[src/rtl/uv_sram_dp_arb_pkg.sv]
// Shared definitions for the dual-port SRAM arbiter: port-select encoding,
// tag layout constants and a wrap-around index helper.
package uv_sram_dp_arb_pkg;

    typedef enum logic {
        PORT_A = 1'b0,
        PORT_B = 1'b1
    } port_sel_e;

    localparam int PORT_NUM   = 2;
    localparam int TAG_PORT_W = 1;

    function automatic int wrap_inc(input int idx, input int n);
        return (idx + 1 >= n) ? 0 : idx + 1;
    endfunction

endpackage

[src/rtl/uv_rr_pick.sv]
// Round-robin find-first: first eligible request at or after start, wrapping,
// skipping requesters set in the exclude mask.
module uv_rr_pick #(
    parameter int N  = 4,
    parameter int IW = 2
) (
    input  logic [N-1:0]  req,
    input  logic [IW-1:0] start,
    input  logic [N-1:0]  excl,
    output logic [N-1:0]  grant,
    output logic [IW-1:0] idx,
    output logic          found
);

    logic [N-1:0] elig;

    generate
        for (genvar gi = 0; gi < N; gi++) begin : g_elig
            assign elig[gi] = req[gi] & ~excl[gi];
        end
    endgenerate

    always_comb begin
        int pos;
        pos   = 0;
        grant = '0;
        idx   = '0;
        found = 1'b0;
        for (int k = 0; k < N; k++) begin
            pos = int'(start) + k;
            if (pos >= N) pos = pos - N;
            if (!found && elig[pos]) begin
                found      = 1'b1;
                idx        = IW'(pos);
                grant[pos] = 1'b1;
            end
        end
    end

endmodule

[src/rtl/uv_sram_dp_arb.sv]
// Shares one dual-port SRAM between REQ_NUM requesters: up to two round-robin
// grants per cycle (ports A and B), read data returned one cycle after grant.
module uv_sram_dp_arb
    import uv_sram_dp_arb_pkg::*;
#(
    parameter int REQ_NUM = 4,
    parameter int RAM_AW  = 8,
    parameter int RAM_DW  = 32,
    parameter int RAM_MW  = RAM_DW / 8
) (
    input  logic                      clk,
    input  logic                      rst,
    input  logic [REQ_NUM-1:0]        req_vld,
    output logic [REQ_NUM-1:0]        req_rdy,
    input  logic [REQ_NUM-1:0]        req_we,
    input  logic [REQ_NUM*RAM_AW-1:0] req_addr,
    input  logic [REQ_NUM*RAM_DW-1:0] req_data,
    input  logic [REQ_NUM*RAM_MW-1:0] req_mask,
    output logic [REQ_NUM-1:0]        rsp_vld,
    output logic [REQ_NUM*RAM_DW-1:0] rsp_data,
    output logic                      cea,
    output logic                      wea,
    output logic [RAM_AW-1:0]         aa,
    output logic [RAM_DW-1:0]         da,
    output logic [RAM_MW-1:0]         ma,
    output logic                      ceb,
    output logic                      web,
    output logic [RAM_AW-1:0]         ab,
    output logic [RAM_DW-1:0]         db,
    output logic [RAM_MW-1:0]         mb,
    input  logic [RAM_DW-1:0]         qa,
    input  logic [RAM_DW-1:0]         qb
);

    localparam int REQ_IW = $clog2(REQ_NUM);

    logic [RAM_AW-1:0] addr_arr [REQ_NUM];
    logic [RAM_DW-1:0] data_arr [REQ_NUM];
    logic [RAM_MW-1:0] mask_arr [REQ_NUM];

    generate
        for (genvar gi = 0; gi < REQ_NUM; gi++) begin : g_unpack
            assign addr_arr[gi] = req_addr[gi*RAM_AW +: RAM_AW];
            assign data_arr[gi] = req_data[gi*RAM_DW +: RAM_DW];
            assign mask_arr[gi] = req_mask[gi*RAM_MW +: RAM_MW];
        end
    endgenerate

    logic [REQ_IW-1:0]  rr_ptr_reg, rr_ptr_next;
    logic [REQ_NUM-1:0] oh_a, oh_b;
    logic [REQ_IW-1:0]  idx_a, idx_b, start_b;
    logic               found_a, found_b;
    logic               conflict, gnt_a, gnt_b;

    uv_rr_pick #(.N(REQ_NUM), .IW(REQ_IW)) u_pick_a (
        .req   (req_vld),
        .start (rr_ptr_reg),
        .excl  ('0),
        .grant (oh_a),
        .idx   (idx_a),
        .found (found_a)
    );

    assign start_b = REQ_IW'(wrap_inc(int'(idx_a), REQ_NUM));

    uv_rr_pick #(.N(REQ_NUM), .IW(REQ_IW)) u_pick_b (
        .req   (req_vld),
        .start (start_b),
        .excl  (oh_a),
        .grant (oh_b),
        .idx   (idx_b),
        .found (found_b)
    );

    // A write may not share an address with the other port's access in one cycle.
    assign conflict = (addr_arr[idx_a] == addr_arr[idx_b]) && (req_we[idx_a] || req_we[idx_b]);
    assign gnt_a    = found_a && !rst;
    assign gnt_b    = found_b && !conflict && !rst;
    assign req_rdy  = ({REQ_NUM{gnt_a}} & oh_a) | ({REQ_NUM{gnt_b}} & oh_b);

    always_comb begin
        cea = gnt_a;
        wea = 1'b0;
        aa  = '0;
        da  = '0;
        ma  = '0;
        ceb = gnt_b;
        web = 1'b0;
        ab  = '0;
        db  = '0;
        mb  = '0;
        if (gnt_a) begin
            wea = req_we[idx_a];
            aa  = addr_arr[idx_a];
            da  = data_arr[idx_a];
            ma  = mask_arr[idx_a];
        end
        if (gnt_b) begin
            web = req_we[idx_b];
            ab  = addr_arr[idx_b];
            db  = data_arr[idx_b];
            mb  = mask_arr[idx_b];
        end
    end

    always_comb begin
        rr_ptr_next = rr_ptr_reg;
        if (gnt_b) begin
            rr_ptr_next = REQ_IW'(wrap_inc(int'(idx_b), REQ_NUM));
        end else if (gnt_a) begin
            rr_ptr_next = REQ_IW'(wrap_inc(int'(idx_a), REQ_NUM));
        end
    end

    // One tag slot per SRAM port; slot s records reads issued on that port.
    logic              tag_vld_reg  [PORT_NUM];
    logic [REQ_IW-1:0] tag_id_reg   [PORT_NUM];
    port_sel_e         tag_port_reg [PORT_NUM];

    always_ff @(posedge clk) begin
        if (rst) begin
            rr_ptr_reg <= '0;
            for (int s = 0; s < PORT_NUM; s++) begin
                tag_vld_reg[s]  <= 1'b0;
                tag_id_reg[s]   <= '0;
                tag_port_reg[s] <= PORT_A;
            end
        end else begin
            rr_ptr_reg      <= rr_ptr_next;
            tag_vld_reg[0]  <= gnt_a && !req_we[idx_a];
            tag_id_reg[0]   <= idx_a;
            tag_port_reg[0] <= PORT_A;
            tag_vld_reg[1]  <= gnt_b && !req_we[idx_b];
            tag_id_reg[1]   <= idx_b;
            tag_port_reg[1] <= PORT_B;
        end
    end

    logic [RAM_DW-1:0] q_sel [PORT_NUM];

    generate
        for (genvar gi = 0; gi < PORT_NUM; gi++) begin : g_qsel
            assign q_sel[gi] = (tag_port_reg[gi] == PORT_A) ? qa : qb;
        end
        // A requester holds at most one grant per cycle, so at most one slot hits.
        for (genvar gi = 0; gi < REQ_NUM; gi++) begin : g_rsp
            logic hit0, hit1;
            assign hit0 = tag_vld_reg[0] && (tag_id_reg[0] == REQ_IW'(gi));
            assign hit1 = tag_vld_reg[1] && (tag_id_reg[1] == REQ_IW'(gi));
            assign rsp_vld[gi] = !rst && (hit0 || hit1);
            assign rsp_data[gi*RAM_DW +: RAM_DW] = hit0 ? q_sel[0] : (hit1 ? q_sel[1] : '0);
        end
    endgenerate

endmodule
[config.mk]
export PLATFORM = asap7
export DESIGN_NAME = uv_sram_dp_arb
export DESIGN_NICKNAME = d
export VERILOG_FILES = /design/src/rtl/uv_sram_dp_arb_pkg.sv /design/src/rtl/uv_rr_pick.sv /design/src/rtl/uv_sram_dp_arb.sv
export SDC_FILE = /design/constraint.sdc
export NUM_CORES = 1
export LEC_CHECK = 0
export BUFFER_PORTS_ARGS = -buffer_cell BUFx4_ASAP7_75t_R
export CORE_MARGIN = 1
export CORE_UTILIZATION = 45
export CORNER = BC
export DETAILED_ROUTE_END_ITERATION = 16
export PLACE_DENSITY = 0.92
export SETUP_SLACK_MARGIN = 40.0
export SYNTH_ARGS = -nofsm -noshare
export SYNTH_HDL_FRONTEND = slang
export SYNTH_SLANG_ARGS = --single-unit
[constraint.sdc]
# times in ps, capacitances in fF
create_clock -name clk -period 670 [get_ports clk]
set_input_delay 100.5 -clock clk [delete_from_list [all_inputs] [get_ports clk]]
set_output_delay 100.5 -clock clk [all_outputs]
set_load 2 [all_outputs]
## Word level (Yosys, flattened, before mapping)

Memories as Yosys holds them, arrays and structs flattened.
Cells that the tools add are included.

- $lt $le $gt $ge: 30
- $add $sub $neg: 16
- Multiplexer cells: 125
- Equality and inequality tests: 7
- Bitwise gates (word level): 25
- Reduce and logical (&&, ||, !) cells: 50

Operators by type and width:

| kind | count |
|---|---|
| 2-to-1 mux 32 bit | 24 |
| >= comparator 32 x 1 -> 1 bit, second input constant | 8 |
| < comparator 32 x 4 -> 1 bit, second input constant | 8 |
| >= comparator 32 x 4 -> 1 bit, second input constant | 6 |
| subtractor 32 x 4 -> 32 bit, second input constant | 6 |
| binary-select mux 32 bit (select 2 bit) | 2 |
| 2-to-1 mux 4 bit | 14 |
| 2-to-1 mux 8 bit | 6 |
| 2-to-1 mux 1 bit | 43 |
| binary-select mux 8 bit (select 2 bit) | 2 |
| logical AND 1 bit | 32 |
| 2-to-1 mux 2 bit | 14 |
| OR 4 bit | 7 |
| binary-select mux 1 bit (select 2 bit) | 10 |
| binary-select mux 4 bit (select 2 bit) | 2 |
| demux 1 bit (select 2 bit) | 8 |
| adder 2 x 1 -> 3 bit, second input constant | 4 |
| adder 2 x 2 -> 3 bit, second input constant | 4 |
| >= comparator 3 bit, second input constant | 4 |
| zero test 1 bit | 10 |
| bitwise AND 4 bit | 2 |
| == test 2 bit, second input constant | 4 |
| == test 8 bit | 1 |
| subtractor 2 x 3 -> 4 bit, second input constant | 2 |
| other kinds (10) | 30 |

- Input bits: 250
- Logic and storage cells: 257
- Register bits: 2
- Memory bits (writable): 8
- Memories: 3

Memory list:

| memory | depth | width | read ports | clocked after memory_dff | write ports | line | RTL |
|---|---|---|---|---|---|---|---|
| tag_id_reg | 2 | 2 | 2 | 0 | 2 | uv_sram_dp_arb.sv:117 | `logic [REQ_IW-1:0] tag_id_reg [PORT_NUM];` |
| tag_port_reg | 2 | 1 | 2 | 0 | 2 | uv_sram_dp_arb.sv:118 | `port_sel_e tag_port_reg [PORT_NUM];` |
| tag_vld_reg | 2 | 1 | 2 | 0 | 2 | uv_sram_dp_arb.sv:116 | `logic tag_vld_reg [PORT_NUM];` |

## Depth between registers and ports, before layout

Gate-level depths: netlist of run 1.

- Depth after elaboration: 44
- Mapped depth: 15

## By module

A second synthesis of run 1 with hierarchy kept.

- Cell total of the unflattened synthesis: 1037
- Area total of the unflattened synthesis: 97.088 um2

By module, submodules not included:

| module | cells an instance | times used | area an instance (um2) |
|---|---|---|---|
| uv_sram_dp_arb | 955 | 1 | 88.719 |
| uv_rr_pick | 41 | 2 | 4.184 |

## Worst setup path before layout of run 1

OpenSTA, ideal clock, no wires.

- Path kind: input -> output
- Start point: input port req_vld[0]
- End point: output port db[11]
- Setup slack: 197.9 ps
- Arrival: 371.6 ps
- Stages: 14
- Buffers on the path: 3
- Cell sequence: BUFx6f INVx2 AO21x1 AO22x1 AO22x1 AO221x1 BUFx6f OR3x1 OA21x2 XNOR2x2 AND5x2 AOI21x1 BUFx6f OA211x2

- Longest elaborated chain between the ends: 41
- Elaborated cells on any way between the ends: 106
- Classes of those cells: add/sub (8); order compare (5); eq/ne (1); mux (62); bitwise (13); reduce/logical (17)

Ends and longest elaborated chain:

| item | line | RTL |
|---|---|---|
| from (decl) | uv_sram_dp_arb.sv:13 | `input logic [REQ_NUM-1:0] req_vld,` |
| parallel branches: the longest is 40 deep, another holds binary-select mux 1 bit (select 2 bit) | n/a |  |
| 2-to-1 mux 32 bit (*) | uv_sram_dp_arb.sv:98 | `if (gnt_b) begin` |
| to (decl) | uv_sram_dp_arb.sv:29 | `output logic [RAM_DW-1:0] db,` |

Mark *: on every way between the ends. The select of a mux whose other input is x is not followed.

## Worst setup path after layout of run 1

- Start point: register rr_ptr_reg[1]
- End point: output port mb[1]

- Longest elaborated chain between the ends: 43
- Elaborated cells on any way between the ends: 141
- Classes of those cells: add/sub (15); order compare (17); eq/ne (1); mux (74); bitwise (13); reduce/logical (21)

Ends and longest elaborated chain:

| item | line | RTL |
|---|---|---|
| from (decl) | uv_sram_dp_arb.sv:49 | `logic [REQ_IW-1:0] rr_ptr_reg, rr_ptr_next;` |
| from (signal assigned) | uv_sram_dp_arb.sv:129 | `rr_ptr_reg <= rr_ptr_next;` |
| parallel branches: the longest is 42 deep, another holds subtractor 32 x 4 -> 32 bit | n/a |  |
| 2-to-1 mux 4 bit (*) | uv_sram_dp_arb.sv:98 |  |
| to (decl) | uv_sram_dp_arb.sv:30 | `output logic [RAM_MW-1:0] mb,` |

Marks and branches as above.

==> metrics.txt, run 1 <==
status=finished, final reports clean; Worst-Skew Late Latency=35 ps; DRT antenna net count=0; DIE AREA=276 um^2; RD Place Congestion=0.634; Synth area leader=AND2x2; Critical Path Source Type=flip-flop; M3 WL=1.85 mm; HP Class=in2reg; CTS tree=built; starting density of the core=46.2%; Clock transition at path regs=10 ps; Hold Crit Depth=2; Net Switching=259 uW; switching power share of the total=roughly two fifths; io pins=478; Synth top cells by count=AND2x2, AO32x1, AO21x1, OR3x1, BUFx2; Syn Inst Count=990; post-cts hold buffer count=0; asr flop ratio synth=0%; hold path endpoint=rr_ptr_reg[0]; largest net degree at the start of global routing=75; via/cell ratio=8.47; CORE AREA=208 um^2; Most used DFF post-synth=DFFHQNx1; input/output buffers=477; Seq/Total Area, Yosys=2.74%; worst-path maximum fanout=36; Synth area leaders=AND2x2, AO32x1, AO21x1; WL M2=1.17 mm; fmax=1660 MHz; r2r setup slk=242 ps; P_leak=0.109 uW; max reg flops=4; via count of the first global-routing pass=10,900; Worst Setup Path Type=reg2out; Reg power frac=4.7%; total clock sinks=9; WL M4=844 um; total global-route track usage=roughly 17%; worst r2r dst=rr_ptr_reg[0]; syn_area_per_cell=between 0.09 and 0.1 um^2; DP Wirelength=3.29 mm; wire per inst=2.89 um; Die Width=about 17 um; final max-slew violation count=0; Die H=16.6 um; post-CTS setup buffer count=0; P_int=~370 uW; Crit path arrival time=around 500 ps; yosys warns=1; clk_skew=0.855 ps; fin nets=1,613; Row Count=53; fin crit period=604 ps; Seq cells post-synth=9; Critical Path Sink Type=output port; share of cells above drive strength 1=69.2%; clk buf depth=2; first drt pass iteration count=5; endpoints failing setup=0; via count=12,400; diode count=0; VDD IR max=1.57 mV; Worst Tran Pin Value=229 ps; first-pass GRT wire length=6.20 mm; CTS root buffer=BUFx4; power density over the cells=4520 nW/um^2; clock power share=3.1%; Worst R2R Path Depth=13; hold_ws=82.8 ps; cell with the most instances after synthesis=AND2x2; RSZ-0062 raised after global routing=false; reg2reg start=rr_ptr_reg[1]; post-synth top area share=a little under a third; DRC viols=0; H-tree Lvls=1; global route total overflow=0; final hold violation count=0; Setup TNS=0 ps; Rel. slew slack=28.5%; Final period util=between 90% and 100%; Comb pwr share=92.2%; Area growth syn-to-layout=45.0%; Synth Net Count=about 1,200; post-synth design cell area=96.0 um^2; total CTS buffers=3; Iter 0 DRT Violations=419; number of distinct library cells after synthesis=37; Critical Path RT=between 500 and 600 ps; drt total wl=4.25 mm; MaxCap Viol Count=0; # resized after CTS=0; hold wc startpoint=rst
-- per-layer routing --
metal  GRT usage (%)  vias up
M4              10.5      311
M3              32.1     1460
M5              8.51        2
M6                 0        0
M2              34.4     6246
M1                 -     4422
M7                 0        -
-- area by class of cell --
class,count,area (um^2)
multi-input cells,841,82.4
fillers,1119,68.7
repair buffers,487,49.6
well taps,106,3.09
flip-flops and latches,9,2.62
inverters,21,1.02
clock buffers,4,0.379
-- power groups by stage --
stage                     Combinational, uW  Sequential [uW]  Clock [uW]
after global placement                  570             29.7           0
after global routing                    596             29.6        20.2
after floorplan                         410             26.5           0
after CTS                               574             29.2        19.5
final                                   580             29.4        19.5
after detailed placement                573             29.8           0
-- worst max-delay path, cell delays in order (launching register included) --
cell	delay [ps]
DFFHQNx1	79
INVx3	34
AO21x1	20
AOI221x1	72
AND2x2	39
OR3x1	23
AND2x2	18
AOI21x1	9
OA21x2	17
AND5x2	24
AOI21x1	9
BUFx3	24
OA211x2	48
BUFx4	20
-- kinds of logic (layout without fill, tap and decap cells) --
logic type | Yosys count | count (layout) | share of synthesized area [%]
AOI/OAI and AO/OA | 366 | 366 | 41.3
xor gates and xnor gates | 9 | 9 | 1.55
DFF | 9 | 9 | 2.74
adders and majority gates | 1 | 1 | 0.137
and+or+nand+nor | 465 | 465 | 42.9
buffers and inverters | 140 | 512 | 11.4
-- placed cells by master (no fill, tap or decap), drive strengths merged --
master  instances
AND2          334
AND3           16
AND5            1
AO21          113
AO22            6
AO221           3
AO32          134
AOI21           4
AOI211          1
AOI22           2
AOI221          3
BUF           491
DFFHQN          9
INV            21
MAJ             1
NAND2           2
NOR2            8
NOR3            1
OA21           24
OA211          72
OA33            1
OAI21           3
OR2             2
OR3           100
OR4             1
XNOR2           8
XOR2            1
-- per-stage QoR --
step                utilization [%]  total power, uW  cells  setup WS [ps]  area (um^2)
floorplan                         -              437    990            198         96.0
global placement               66.7              600   1464           99.1          139
detailed placement             66.7              603   1464           96.4          139
CTS                            66.9              623   1468           83.9          139
global route                   66.9              645   1468           55.5          139
finish                         66.9              629   1468           66.1          139
-- worst max-delay path by stage --
stage | from | endpoint | slack, ps | cells past startpoint
2_1_floorplan | req_vld[0] | db[11] | 198 | 14
3_3_place_gp | req_vld[0] | db[0] | 99 | 14
3_5_place_dp | req_vld[0] | db[10] | 96 | 14
4_1_cts | rr_ptr_reg[1] | db[10] | 84 | 13
5_1_grt | rr_ptr_reg[1] | mb[1] | 56 | 13
6_report | rr_ptr_reg[1] | mb[1] | 66 | 13
Note: power is estimated with default switching activity, not from simulation.
==> run 2: changes to the inputs <==
==> constraint.sdc (replaced) <==
# times in ps, capacitances in fF
create_clock -name clk -period 610 [get_ports clk]
set_input_delay 91.5 -clock clk [delete_from_list [all_inputs] [get_ports clk]]
set_output_delay 91.5 -clock clk [all_outputs]
set_load 2 [all_outputs]
==> metrics.txt, run 2 (same netlist as run 1, synthesis figures left out) <==
diode count=0; Worst Setup Path Type=reg2out; Worst Tran Pin Value=201 ps; Iter 0 DRT Violations=379; Hold Crit Depth=2; Row Count=53; max reg flops=4; power density over the cells=roughly 5000 nW/um^2; worst r2r dst=rr_ptr_reg[1]; Critical Path RT=between 500 and 600 ps; Setup TNS=0 ps; Layout Utilization=67.2%; DRC viols=0; Area growth syn-to-layout=45.6%; reg2reg start=rr_ptr_reg[1]; clk buf depth=2; dpl ws=76.9 ps; via/cell ratio=8.42; fmax=1800 MHz; r2r setup slk=220 ps; via count of the first global-routing pass=11,000; Clock transition at path regs=11 ps; Filler cells=1,181; WL M2=1.13 mm; fin crit period=555 ps; Worst R2R Path Depth=14; commonest non-fill, non-tap cells in the layout=BUFx4, AND2x2, AO32x1; status=finished, final reports clean; DRT antenna net count=0; total clock sinks=9; worst-path maximum fanout=36; dpl cells=between 1,000 and 1,500; CORE AREA=between 200 and 250 um^2; first drt pass iteration count=4; global route total overflow=0; DIE AREA=276 um^2; Rel. slew slack=37.2%; Critical Path Source Type=flip-flop; fin cells=~1,500; RSZ-0062 raised after global routing=false; hold_ws=70.3 ps; CTS tree=built; clk_skew=1.19 ps; Die H=16.6 um; first-pass GRT wire length=6.15 mm; Critical Path Sink Type=output port; wire per inst=approximately 2.9 um; H-tree Lvls=1; DP Wirelength=roughly 3.3 mm; P_leak=about 0.11 uW; commonest non-fill, non-tap cell in the layout=BUFx4; setup ws final=55.4 ps; final hold violation count=0; input/output buffers=477; CTS root buffer=BUFx4; largest net degree at the start of global routing=75; MaxCap Viol Count=0; post-cts hold buffer count=0; total CTS buffers=3; Crit path arrival time=463 ps; WL M4=853 um; starting density of the core=46.2%; crit path launch=rr_ptr_reg[1]; Final period util=90.9%; Die Width=16.6 um; VDD IR max=1.76 mV; fin nets=about 1,600; M3 WL=1.86 mm; total global-route track usage=about 17%; CP endpoint=mb[1]; endpoints failing setup=0; share of cells above drive strength 1=between 60 and 70%; drt total wl=roughly 4.2 mm; HP Class=in2reg; io pins=478; final max-slew violation count=0; Worst-Skew Late Latency=35 ps; via count=about 12,000; RD Place Congestion=about 0.63
[run 2: cell type report]
type / count / area, um^2 / share of cell area [%]
Timing Repair Buffer: 491 / 50.0 / 35.8
Tap cell: 106 / 3.09 / 2.21
Clock buffer: 4 / 0.539 / 0.386
Multi-Input combinational cell: 841 / 82.4 / 59.0
Sequential cell: 9 / 2.64 / 1.89
Inverter: 21 / 1.02 / 0.731
[run 2: metal layers]
layer  part of all wire, %  track usage, %  vias to the layer above
M7                       0               0                        -
M6                   0.095               0                        0
M5                     8.5            8.03                        8
M4                      20            10.7                      325
M3                      44            32.4                     1454
M2                      27            33.4                     6172
M1                       -               -                     4428
[run 2: worst min-delay path by stage]
| stage | startpoint | endpoint | slack (ps) |
|---|---|---|---|
| 6_report | rst | rr_ptr_reg[0] | 70 |
| 5_1_grt | rst | rr_ptr_reg[0] | 70 |
| 4_1_cts | rst | rr_ptr_reg[0] | 70 |
| 3_5_place_dp | rr_ptr_reg[0] | rr_ptr_reg[0] | 90 |
| 3_3_place_gp | rr_ptr_reg[0] | rr_ptr_reg[0] | 90 |
| 2_1_floorplan | rr_ptr_reg[1] | rr_ptr_reg[1] | 83 |
[run 2: power by group]
part / leakage [uW] / switching [uW] / internal (uW)
Clock: 0.000457 / 8.24 / 22.6
Sequential: 0.00148 / 6.04 / 26.4
Combinational: 0.108 / 270 / 368
[run 2: critical path, cell delays in order, from the launching register on]
cell	delay, ps
DFFHQNx2	68
INVx3	27
AO21x1	19
AOI221x1	40
BUFx6f	34
AND2x2	18
OR3x1	21
AND2x2	18
AOI21x1	9
OA21x2	17
AND5x2	24
AOI21x1	9
BUFx3	24
OA211x2	49
BUFx4	20
[run 2: what timing repair did]
| item | in CTS | in global routing |
|---|---|---|
| resized for setup | 0 | 1 |
| setup endpoints to repair | 0 | 26 |
| setup buffers | 0 | 0 |
[run 2: through the flow]
step                      area (um^2)  total power [uW]
after detailed placement          139               662
after global routing              140               719
after floorplan                  96.0               480
after global placement            139               658
after CTS                         140               694
final                             140               701
